## config.mk

```make
export PLATFORM = ihp-sg13g2
export DESIGN_NAME = instruction_fetch
export DESIGN_NICKNAME = d
export VERILOG_FILES = /design/src/rtl/instruction_fetch.sv
export SDC_FILE = /design/constraint.sdc
export NUM_CORES = 1
export LEC_CHECK = 0
export BUFFER_PORTS_ARGS = -buffer_cell sg13g2_buf_2
export CAP_MARGIN = 20
export CORE_UTILIZATION = 35
export CTS_CLUSTER_SIZE = 7
export DETAILED_ROUTE_END_ITERATION = 7
export HOLD_SLACK_MARGIN = 0.03
export SETUP_SLACK_MARGIN = 0.15
export SYNTH_ARGS = -nofsm -noshare
export SYNTH_HDL_FRONTEND = slang
export SYNTH_SLANG_ARGS = --single-unit
```

## constraint.sdc

```tcl
create_clock -name clk -period 1.4 [get_ports clk]
set_clock_uncertainty 0.2 [all_clocks]
set_input_delay 0.28 -clock clk [delete_from_list [all_inputs] [get_ports clk]]
set_output_delay 0.28 -clock clk [all_outputs]
set_load 0.01 [all_outputs]
```

## src/rtl/instruction_fetch.sv

```systemverilog
// instruction_fetch: PC owner issuing one imem read at a time and holding the fetched byte for decode.
// Define IFETCH_HALT_EN to stop fetching after a HALT_OPCODE byte is released, until pc_load.
module instruction_fetch #(
  parameter int PC_WIDTH = 8,
  parameter logic [PC_WIDTH-1:0] RESET_PC = '0
`ifdef IFETCH_HALT_EN
  , parameter logic [7:0] HALT_OPCODE = 8'hFF
`endif
) (
  input  logic                clk,
  input  logic                reset_n,
  output logic [PC_WIDTH-1:0] imem_addr,
  output logic                imem_rd,
  input  logic [7:0]          imem_data,
  input  logic                imem_valid,
  input  logic                stall,
  input  logic                pc_load,
  input  logic                pc_rel,
  input  logic [PC_WIDTH-1:0] pc_target,
  input  logic [7:0]          pc_offset,
  output logic [7:0]          instruction,
  output logic                instr_valid,
  output logic [PC_WIDTH-1:0] instr_pc
`ifdef IFETCH_HALT_EN
  , output logic              halted
`endif
);
  typedef enum logic [1:0] {
    FETCH, WAIT, HOLD
`ifdef IFETCH_HALT_EN
    , HALT
`endif
  } state_t;
  state_t state;
  logic [PC_WIDTH-1:0] pc, target;
  logic flush;
  always_comb target = pc_rel ? instr_pc + PC_WIDTH'($signed(pc_offset)) : pc_target;
  assign imem_addr = pc;
  // imem_rd low in FETCH only right after reset; every other entry into FETCH arms the strobe
  always_ff @(posedge clk or negedge reset_n)
    if (!reset_n) begin
      state <= FETCH;
      pc <= RESET_PC;
      imem_rd <= 1'b0;
      instruction <= 8'h00;
      instr_valid <= 1'b0;
      instr_pc <= '0;
      flush <= 1'b0;
`ifdef IFETCH_HALT_EN
      halted <= 1'b0;
`endif
    end else begin
      case (state)
        FETCH:
          if (!imem_rd) begin
            imem_rd <= 1'b1;
            if (pc_load) pc <= target;
          end else begin
            imem_rd <= 1'b0;
            state <= WAIT;
            if (pc_load) begin
              pc <= target;
              flush <= 1'b1;
            end
          end
        WAIT:
          if (imem_valid && (pc_load || flush)) begin
            flush <= 1'b0;
            imem_rd <= 1'b1;
            state <= FETCH;
            if (pc_load) pc <= target;
          end else if (imem_valid) begin
            instruction <= imem_data;
            instr_pc <= pc;
            instr_valid <= 1'b1;
            pc <= pc + PC_WIDTH'(1);
            state <= HOLD;
          end else if (pc_load) begin
            pc <= target;
            flush <= 1'b1;
          end
        HOLD:
          if (pc_load) begin
            instr_valid <= 1'b0;
            pc <= target;
            imem_rd <= 1'b1;
            state <= FETCH;
`ifdef IFETCH_HALT_EN
          end else if (!stall && instruction == HALT_OPCODE) begin
            instr_valid <= 1'b0;
            halted <= 1'b1;
            state <= HALT;
`endif
          end else if (!stall) begin
            instr_valid <= 1'b0;
            imem_rd <= 1'b1;
            state <= FETCH;
          end
`ifdef IFETCH_HALT_EN
        HALT:
          if (pc_load) begin
            pc <= target;
            halted <= 1'b0;
            imem_rd <= 1'b1;
            state <= FETCH;
          end
`endif
        default: state <= FETCH;
      endcase
    end
endmodule

```

==> metrics.yaml, run 1 <==
synth:
  ys_seq_area_frac: 0.454
  syn_inst: 194
  ys_ff_latch: 29
  synth_cell_types: 28
  synth_warnings: 1
  syn-num-nets: 224
  synth_area_mm2: 0.00313
  syn_area_per_cell_um2: 16.1
finish:
  nets: 322
  drive_gt1_frac: 0.297
  fillCellCount: 516
  final_cell_area_mm2: 0.00413
  fin_cells: 293
  area_growth_syn_to_layout_pct: 32.0
  insertedDiodeCount: 0
clock_tree:
  cts.clk_slew.worst_paths_ps: 40
  tritoncts: "built"
  root_buffer: "buf_4"
  clock_path_buffers: 2
  cts_sinks: 29
  cts_made_buffers: 9
  htree_levels: 3
  worstSkewPairLatency_ps: 220
min_path:
  hold_path_end: "instruction[0]"
  hold_start: "imem_data[0]"
  holdCritPathClass: "in -> reg"
  whs_path_depth: 2
pwr:
  vdd_drop_max_mv: 7.10
  power.leakage_nw: 297
  switching_share: 0.296
  comb_power_share: 0.368
  power_mw: 3.68
  p_int_mw: 2.59
  seq_power_share: 0.509
  power_density_mw_per_mm2: 892
  p_sw_mw: 1.09
  clkPwrFrac: 0.123
setup_path:
  startpoint_type: "flip-flop"
  reg2reg_depth: 8
  crit_top_cell: "buf_1"
  end_kind: "flip-flop"
  crit_chain: "buf_1, buf_1, inv_1, nor3_1, nor4_1, nor3_2, xnor2_1, o21ai_1"
  path_class: "reg -> reg"
  worstReg2RegEnd: "imem_addr[5]"
  cp_max_fo: 4
  worstPathRequired_ps: 1290
  r2r_start: "instr_pc[1]"
  worst_path_max_delay_cell: "dfrbpq_2"
  slowest_delay_ps: 200
  ff2ff_setup_slack_ps: 110
  cp.arrival_ps: 1180
floorplanning:
  initial_core_util: 0.366
  die_w_um: 130
  coreArea_mm2: 0.00853
  rows: 24
  die_area_mm2: 0.0168
  pin_count: 56
  tap_cells: 0
  die_h_um: 130
timing:
  worst_hold_slack_ps: 45.4
  fmax_ghz: 0.774
  fin_tns_setup_ps: 0
  fanout_violations: 0
  hold_violations: 0
  post-route-period-util: 0.923
  slew_viol_final: 0
  setup_viol_count_final: 0
  slew-limit-headroom: 0.910
  rsz0062_at_grt: "yes"
  post-route-min-period_ps: 1290
  tightest_slew_ps: 226
global_routing:
  grt_antenna_before_repair: 0
  grt_pass1_wl_mm: 11.6
  grt_overflow_total: 0
  grt_max_degree: 9
  grt_usage: 0.0647
  grt_pass1_vias: 1730
place:
  port_buffers: 55
  dp_hpwl_mm: 5.79
  placed_cells: 266
  gp_congestion: 0.482
  placed_area_mm2: 0.00377
routing:
  wire_per_inst_um: 25.7
  wl_mm: 7.54
  num_vias: 1675
  drtAntennaViolNets: 0
  wl_metal4_um: 122
  drtPass1Iterations: 4
  drtIter0Drc: 68
  via_per_inst: 5.72
  routedLengthmetal2_mm: 4.29
  wl_metal3_mm: 3.13
  drc: 0
run:
  drv_cap: 0
run_status:
  outcome: "complete, no violations"
per-stage QoR:
stage	setup slack, ps	util
global route	-2.11	0.484
CTS	123	0.475
global placement	10.8	0.442
floorplan	67.9	-
detailed placement	-59.3	0.442
finish	107	0.484
layer usage:
layer / share of wire / up-vias / GRT usage
Metal1: - / 908 / -
Metal2: 0.57 / 747 / 0.173
Metal3: 0.41 / 20 / 0.0953
Metal4: 0.016 / 0 / 0
Metal5: 0 / - / 0
sequential cells by signal, summed over array words and instances, names as in the netlist:
name,cells
imem_rd,1
imem_addr,8
instr_valid,1
state,2
flush,1
instruction,8
instr_pc,8
timing repair:
item,CTS,global route
endpoints found under the hold margin,0,1
resized for setup,9,8
hold buffers,0,1
setup endpoints to repair,20,21
setup buffers,12,2
pin swaps,9,8
worst max-delay path by stage:
stage                       from      endpoint  slack (ps)
finish               instr_pc[1]  imem_addr[5]         110
global route         instr_pc[1]  imem_addr[4]          -2
CTS                  instr_pc[1]  imem_addr[7]         120
detailed placement  pc_offset[0]  imem_addr[7]         -60
global placement    pc_offset[0]  imem_addr[7]          10
floorplan             imem_valid  imem_addr[5]          70
cell type report:
class	instances	area (um^2)	share of cell area
inverters	14	78.0	0.0189
repair buffers	92	853	0.207
clock inverters	3	16.3	0.00396
multi-input cells	146	1620	0.393
clock buffers	9	131	0.0316
flip-flops and latches	29	1430	0.346
power groups by stage:
stage	Clock (mW)	Sequential (mW)	Combinational, mW
2_1_floorplan	0	1.92	0.683
3_3_place_gp	0	1.87	1.23
3_5_place_dp	0	1.88	1.26
4_1_cts	0.469	1.87	1.34
5_1_grt	0.506	1.92	1.51
6_report	0.453	1.88	1.35
cell families after synthesis:
logic type,count (synthesis),synth area share
buffers and inverters,19,0.0383
DFF,29,0.454
muxes,16,0.0929
and+or+nand+nor,70,0.199
AOI/OAI and AO/OA,46,0.150
xor gates and xnor gates,14,0.0650
synth_stat cells, drive strengths merged:
| cell | count | area (um^2) |
|---|---|---|
| nand3 | 6 | 54.4 |
| or2 | 1 | 9.07 |
| inv | 14 | 76.2 |
| dfrbpq | 29 | 1420 |
| nand2b | 9 | 81.6 |
| and3 | 2 | 25.4 |
| nor4 | 3 | 32.7 |
| a21oi | 14 | 127 |
| o21ai | 17 | 154 |
| a22oi | 6 | 65.1 |
| nand4 | 3 | 32.7 |
| xor2 | 4 | 58.1 |
| mux2 | 16 | 290 |
| a21o | 4 | 50.8 |
| and2 | 3 | 27.2 |
| a221oi | 5 | 72.6 |
| or3 | 2 | 25.4 |
| nor2 | 12 | 87.1 |
| nand3b | 1 | 12.7 |
| nor3 | 7 | 70.8 |
| nor2b | 2 | 18.1 |
| xnor2 | 10 | 145 |
| or4 | 1 | 14.5 |
| buf | 5 | 43.5 |
| nand2 | 18 | 131 |
critical path: cells and delay by family, from the launching register on:
kind | cells | cell delay [ps]
AOI/OAI and AO/OA | 1 | 90
xor gates and xnor gates | 1 | 100
buffers and inverters | 3 | 190
DFF | 1 | 200
and+or+nand+nor | 3 | 380
cell usage in the layout (no fill, tap or decap), types with 4 or more instances in the layout:
cell      Yosys  routed
a21o_1        4       4
a21oi_1      14      12
a221oi_1      5       5
a22oi_1       6       6
buf_1         4      27
buf_2         0      58
buf_4         1      12
dfrbpq_1     29      24
dfrbpq_2      0       5
inv_1        14      16
mux2_1       16      16
nand2_1      18      17
nand2b_1      9       8
nand3_1       6       6
nor2_1       12      12
nor3_1        6       4
o21ai_1      17      17
xnor2_1      10      10
xor2_1        4       4
Note: power is estimated with default switching activity, not from simulation.
==> run 2, diff against run 1 <==
--- a/config.mk
+++ b/config.mk
@@ -7,6 +7,7 @@
 export LEC_CHECK = 0
 export BUFFER_PORTS_ARGS = -buffer_cell sg13g2_buf_2
 export CAP_MARGIN = 20
+export CORE_ASPECT_RATIO = 1.1
 export CORE_UTILIZATION = 35
 export CTS_CLUSTER_SIZE = 7
 export DETAILED_ROUTE_END_ITERATION = 7
==> run 2 against run 1 <==
Net effect:
- first-iteration DRC count is 25% higher
- via count is 0.72% higher
- setup slack better by 9.4 ps
- register-to-register slack hardly changed
- global-route usage is 0.53 points lower
- total power is 1.4% lower
- routed wire length is 6.8% lower
- highest routed layer unchanged
==> metrics.yaml, run 2 (same netlist as run 1, synthesis figures left out) <==
routing:
  drc: 0  # unchanged
  num_vias: 1687  # +0.72%
  wl_mm: 7.03  # -6.8%
  drtPass1Iterations: 4  # unchanged
  wire_per_inst_um: 24.0  # -6.8%
  drtAntennaViolNets: 0  # unchanged
  via_per_inst: 5.76  # +0.72%
  drtIter0Drc: 85  # +25%
clock_tree:
  htree_levels: 3  # unchanged
  cts.clk_slew.worst_paths_ps: 40  # about the same
  cts_hold_buf: 0  # unchanged
  clock_path_buffers: 2  # unchanged
  cts_made_buffers: 9  # unchanged
  root_buffer: "buf_4"
  cts_sinks: 29  # unchanged
  tritoncts: "built"
  worstSkewPairLatency_ps: 220  # about the same
floorplanning:
  die_area_mm2: 0.0168  # about the same
  tap_cells: 0  # unchanged
  rows: 25  # +4.2%
  pin_count: 56  # unchanged
  coreArea_mm2: 0.00848  # -0.62%
  die_h_um: 134  # +3.6%
  die_w_um: 125  # -3.4%
  initial_core_util: 0.369  # +0.00227
place:
  dp_hpwl_mm: 5.61  # -3.2%
  gp_congestion: 0.499  # +3.6%
  port_buffers: 55  # unchanged
  place_ws_ps: -69.8  # -10.5 ps
setup_path:
  path_class: "reg -> reg"
  startpoint: "instr_pc[1]"
  ff2ff_setup_slack_ps: 120  # about the same
  r2r_start: "instr_pc[1]"
  startpoint_type: "flip-flop"
  end_kind: "flip-flop"
  crit_chain: "a22oi_1, o21ai_1, a221oi_1, a21oi_1, or4_1, nand4_1"
  cp_max_fo: 5  # +1
  worstReg2RegEnd: "imem_addr[7]"
  endpoint: "imem_addr[7]"
  cp.arrival_ps: 1180  # about the same
  cp_num_buf_inv: 0  # -3
  worst_path_max_delay_cell: "a221oi_1"
  worstPathRequired_ps: 1300  # about the same
  slowest_delay_ps: 210  # about the same
  reg2reg_depth: 6  # -2
  path_delay_family: "compound AO/OA/AOI/OAI gates"
  cp.depth: 6  # -2
timing:
  tightest_slew_ps: 219  # -7.66 ps
  post-route-period-util: 0.917  # -0.00669
  fanout_violations: 0  # unchanged
  slew-limit-headroom: 0.913  # +0.00306
  setup_slack_ps: 117  # +9.37 ps
  rsz0062_at_grt: "yes"
  fmax_ghz: 0.779  # +0.73%
  slew_viol_final: 0  # unchanged
  hold_violations: 0  # unchanged
  setup_viol_count_final: 0  # unchanged
  post-route-min-period_ps: 1280  # -9.37 ps
finish:
  drive_gt1_frac: 0.273  # -0.0239
  nets: 322  # unchanged
  layout_commonest_cell: "buf_2"
  area_growth_syn_to_layout_pct: 29.8
  insertedDiodeCount: 0  # unchanged
  utilization: 0.478  # -0.00534
  final_cell_mix: "buf_2, buf_1, dfrbpq_1"
min_path:
  holdCritPathClass: "in -> reg"
  whs_path_depth: 2  # unchanged
global_routing:
  grt_usage: 0.0594  # -0.00529
  grt_pass1_vias: 1774  # +2.5%
  grt_antenna_before_repair: 0  # unchanged
  grt_overflow_total: 0  # unchanged
  grt_max_degree: 9  # unchanged
  grt_pass1_wl_mm: 11.0  # -5.4%
run_status:
  outcome: "complete, no violations"
pwr:
  power_density_mw_per_mm2: 895  # +0.34%
  vdd_drop_max_mv: 11.4  # +61%
  power.leakage_nw: 296  # -0.32%
  power_mw: 3.63  # -1.4%
run:
  drv_cap: 0  # unchanged
-- run 2: cell count changes in the layout (fill, tap and decap cells not counted), sizes merged --
cell,change
dlygate4sd3,-1
buf,+1
-- run 2: worst register-to-register path: stages (launching register included) --
cell	delay (ps)
dfrbpq_2	200
a22oi_1	100
o21ai_1	130
a221oi_1	210
a21oi_1	100
or4_1	170
nand4_1	40
-- run 2: power by group --
part | internal, mW | switching, mW | total (mW)
logic | 0.684 | 0.649 | 1.33
clock network | 0.241 | 0.206 | 0.447
registers | 1.65 | 0.206 | 1.85
-- run 2: worst min-delay path by stage --
| stage | startpoint | end |
|---|---|---|
| global route | imem_data[1] | instruction[1] |
| floorplan | flush | flush |
| detailed placement | flush | flush |
| global placement | flush | flush |
| finish | imem_data[7] | instruction[7] |
| CTS | imem_data[2] | instruction[2] |
-- run 2: what timing repair did --
item                                    4_1_cts  5_1_grt
cloned                                        0        0
setup buffers                                 6        2
endpoints found under the setup margin        9       17
resized for setup                             4        6
pin swaps                                     5        6
-- run 2: per-stage QoR --
step	hold WS (ps)	std cells	TNS (ps)	area (um^2)
detailed placement	80.3	273	-160	3810
global route	36.4	293	0	4060
global placement	77.1	273	-15.1	3810
CTS	43.8	291	0	4010
floorplan	61.3	194	0	3140
finish	50.9	293	0	4060
-- run 2: cell type report --
class / instances / area [um^2]
clock buffer: 9 / 131
clock inverter: 3 / 16.3
fill: 520 / 4430
inverter: 14 / 78.0
multi-input combinational: 146 / 1610
sequential: 29 / 1420
timing repair buffer: 92 / 797
-- run 2: routing by layer --
| metal | global-route usage | routed length, um | vias up |
|---|---|---|---|
| Metal4 | 0 | 126 | 0 |
| Metal5 | 0 | 0 | - |
| Metal1 | - | - | 908 |
| Metal2 | 0.154 | 3850 | 744 |
| Metal3 | 0.0915 | 3060 | 35 |
==> run 3, diff against run 2 <==
--- a/config.mk
+++ b/config.mk
@@ -5,14 +5,17 @@
 export SDC_FILE = /design/constraint.sdc
 export NUM_CORES = 1
 export LEC_CHECK = 0
+export ABC_AREA = 1
 export BUFFER_PORTS_ARGS = -buffer_cell sg13g2_buf_2
 export CAP_MARGIN = 20
 export CORE_ASPECT_RATIO = 1.1
-export CORE_UTILIZATION = 35
+export CORE_UTILIZATION = 47
 export CTS_CLUSTER_SIZE = 7
 export DETAILED_ROUTE_END_ITERATION = 7
 export HOLD_SLACK_MARGIN = 0.03
+export PLACE_DENSITY = 0.77
 export SETUP_SLACK_MARGIN = 0.15
+export SKIP_CTS_REPAIR_TIMING = 1
 export SYNTH_ARGS = -nofsm -noshare
 export SYNTH_HDL_FRONTEND = slang
 export SYNTH_SLANG_ARGS = --single-unit
==> run 3 against run 2 <==
Net effect:
- the flow now finishes with violations (negative setup slack)
- via count down 4.8%
- global-route usage up 1.2 points
- sequential share of layout area down 1.0 points
- largest power group unchanged
- non-clock buffer count up 11
- largest cell class unchanged
- register-to-register slack worse by 170 ps
==> metrics.yaml, run 3 <==
setup_path:
  cp.arrival_ps: 1360  # +180 ps
  cp_max_fo: 2  # -3
  path_class: "reg -> reg"
  worstPathRequired_ps: 1310  # about the same
  end_kind: "flip-flop"
  startpoint_type: "flip-flop"
  reg2reg_depth: 16  # +10
  ff2ff_setup_slack_ps: -50  # -170 ps
pwr:
  vdd_drop_max_mv: 8.35  # -27%
  p_sw_mw: 1.02  # -3.6%
  switching_share: 0.287  # -0.00457
  power.leakage_nw: 145  # -51%
  comb_power_share: 0.369  # +0.002
  power_density_mw_per_mm2: 850  # -5.0%
  clkPwrFrac: 0.126  # +0.003
  p_int_mw: 2.53  # -1.4%
  power_mw: 3.56  # -2.0%
  seq_power_share: 0.505  # -0.005
finish:
  area_growth_syn_to_layout_pct: 37.3
  drive_gt1_frac: 0.333  # +0.0603
  nets: 341  # +5.9%
  fin_cells: 312  # +6.5%
  final_cell_mix: "buf_2, buf_1, dfrbpq_1"
  insertedDiodeCount: 0  # unchanged
  layout_commonest_cell: "buf_2"
global_routing:
  grt_pass1_vias: 1674  # -5.6%
  grt_overflow_total: 0  # unchanged
  grt_pass1_wl_mm: 10.4  # -5.4%
  grt_usage: 0.0715  # +0.0121
  grt_max_degree: 9  # unchanged
  grt_antenna_before_repair: 0  # unchanged
timing:
  rsz0062_at_grt: "yes"
  worst_hold_slack_ps: 48.1  # -2.86 ps
  setup_viol_count_final: 3  # +3
  fanout_violations: 0  # unchanged
  post-route-period-util: 1.04  # +0.119
  tightest_slew_ps: 258  # +39.1 ps
  fmax_ghz: 0.690  # -11%
  setup_slack_ps: -49.9  # -167 ps
  slew_viol_final: 0  # unchanged
  hold_violations: 0  # unchanged
  post-route-min-period_ps: 1450  # +167 ps
  slew-limit-headroom: 0.897  # -0.0156
synth:
  synth_top_area_cell: "dfrbpq_1"
  synth_cell_types: 26  # -7.1%
  synth_area_mm2: 0.00305  # -2.6%
  synthTopCellsByArea: "dfrbpq_1, nand2_1, nor2_1"
  yosysMostFrequentCell: "dfrbpq_1"
  syn-num-nets: 234  # +4.5%
  syn_inst: 204  # +5.2%
  ys_ff_latch: 29  # unchanged
  syn_area_per_cell_um2: 14.9  # -7.3%
  ys_seq_area_frac: 0.466  # +0.0119
  synth_top_cell_area_share: 0.466  # +0.0119
  synth_ff_type: "dfrbpq_1"
  synth_common_cells: "dfrbpq_1, inv_1, nand2_1, nor2_1"
  synth_warnings: 1  # unchanged
clock_tree:
  root_buffer: "buf_4"
  cts.clk_slew.worst_paths_ps: 40  # about the same
  htree_levels: 3  # unchanged
  tritoncts: "built"
  cts_sinks: 29  # unchanged
  cts_made_buffers: 9  # unchanged
  worstSkewPairLatency_ps: 220  # about the same
  clock_path_buffers: 2  # unchanged
routing:
  routedLengthmetal2_mm: 3.81  # -1.1%
  wire_per_inst_um: 21.3  # -11%
  drc: 0  # unchanged
  drtPass1Iterations: 4  # unchanged
  drtAntennaViolNets: 0  # unchanged
  drtIter0Drc: 48  # -44%
  wl_mm: 6.63  # -5.7%
  wl_metal3_mm: 2.69  # -12%
  wl_metal4_um: 133  # +5.6%
  via_per_inst: 5.15  # -11%
  num_vias: 1606  # -4.8%
place:
  gp_congestion: 0.475  # -4.8%
  placed_cells: 295  # +8.1%
  port_buffers: 55  # unchanged
  dp_hpwl_mm: 5.25  # -6.3%
  place_ws_ps: -206  # -136 ps
run_status:
  outcome: "complete, but fails checks"
  violations: "negative setup slack"
floorplanning:
  pin_count: 56  # unchanged
  coreArea_mm2: 0.00606  # -29%
  die_w_um: 112  # -11%
  die_area_mm2: 0.0133  # -20%
  tap_cells: 0  # unchanged
  rows: 21  # -16%
  die_h_um: 119  # -11%
  initial_core_util: 0.503  # +0.134
run:
  drv_cap: 0  # unchanged
min_path:
  holdCritPathClass: "in -> reg"
  whs_path_depth: 2  # unchanged
-- run 3: cell types whose count changed in the layout (fill, tap and decap cells not counted), sizes merged, moves of 3 or more --
| cell | delta |
|---|---|
| nand2 | +16 |
| mux2 | -8 |
| inv | +11 |
| a221oi | -5 |
| buf | +9 |
| a21oi | +3 |
| nor2 | +14 |
| xnor2 | -4 |
-- run 3: worst paths after layout --
| path | start | end |
|---|---|---|
| worst max-delay path | instr_pc[0] | imem_addr[6] |
| worst min-delay path | imem_data[6] | instruction[6] |
| worst max register to register | instr_pc[0] | imem_addr[6] |
| worst min register to register | instr_valid | instr_valid |
| max in group asynchronous | reset_n | flush |
| min in group asynchronous | reset_n | instruction[6] |
-- run 3: cells by family (layout without fill, tap and decap cells) --
kind of cell           count (synthesis)  in the layout  synth area share
AND/OR/NAND/NOR                       84             84             0.236
buffers and inverters                 32            140            0.0709
AO/OA/AOI/OAI                         40             40             0.127
XOR/XNOR                              11             11            0.0524
flip-flops                            29             29             0.466
multiplexers                           8              8            0.0476
-- run 3: per-stage QoR --
| stage | utilization | cell area [um^2] | TNS [ps] |
|---|---|---|---|
| final | 0.691 | 4180 | -118 |
| after CTS | 0.664 | 4020 | -198 |
| after floorplan | - | 3160 | -80.2 |
| after detailed placement | 0.640 | 3880 | -796 |
| after global routing | 0.691 | 4180 | -466 |
| after global placement | 0.640 | 3880 | -712 |
-- run 3: cell type report --
type                            instances  area (um^2)
Clock buffer                            9          131
Clock inverter                          3         16.3
Fill cell                             312         1870
Inverter                               25          165
Multi-Input combinational cell        143         1460
Sequential cell                        29         1420
Timing Repair Buffer                  103          987
-- run 3: per-layer routing --
layer	vias to the layer above	share of wire	global-route usage
Metal5	-	0	0
Metal2	680	0.57	0.192
Metal1	904	-	-
Metal4	0	0.020	0
Metal3	22	0.41	0.105
-- run 3: power by group through the flow --
stage / Sequential, mW / Clock (mW) / Combinational [mW]
after floorplan: 1.85 / 0 / 0.674
after global placement: 1.79 / 0 / 1.23
after detailed placement: 1.80 / 0 / 1.26
after CTS: 1.79 / 0.458 / 1.27
after global routing: 1.84 / 0.494 / 1.46
final: 1.80 / 0.447 / 1.31
-- run 3: critical path, cell delays in order (launching register included) --
cell      delay (ps)
dfrbpq_1         190
nand2_2           50
o21ai_1          150
nand2_1           90
nand2_2           50
nand2_2           50
nand2_2           40
nand2_2           40
nand2_2           40
nand2_2           50
and2_1            80
nand2b_1          40
nand3_1           90
nand2b_2          50
nand2_2           50
nand2_2           40
nand2_2           40
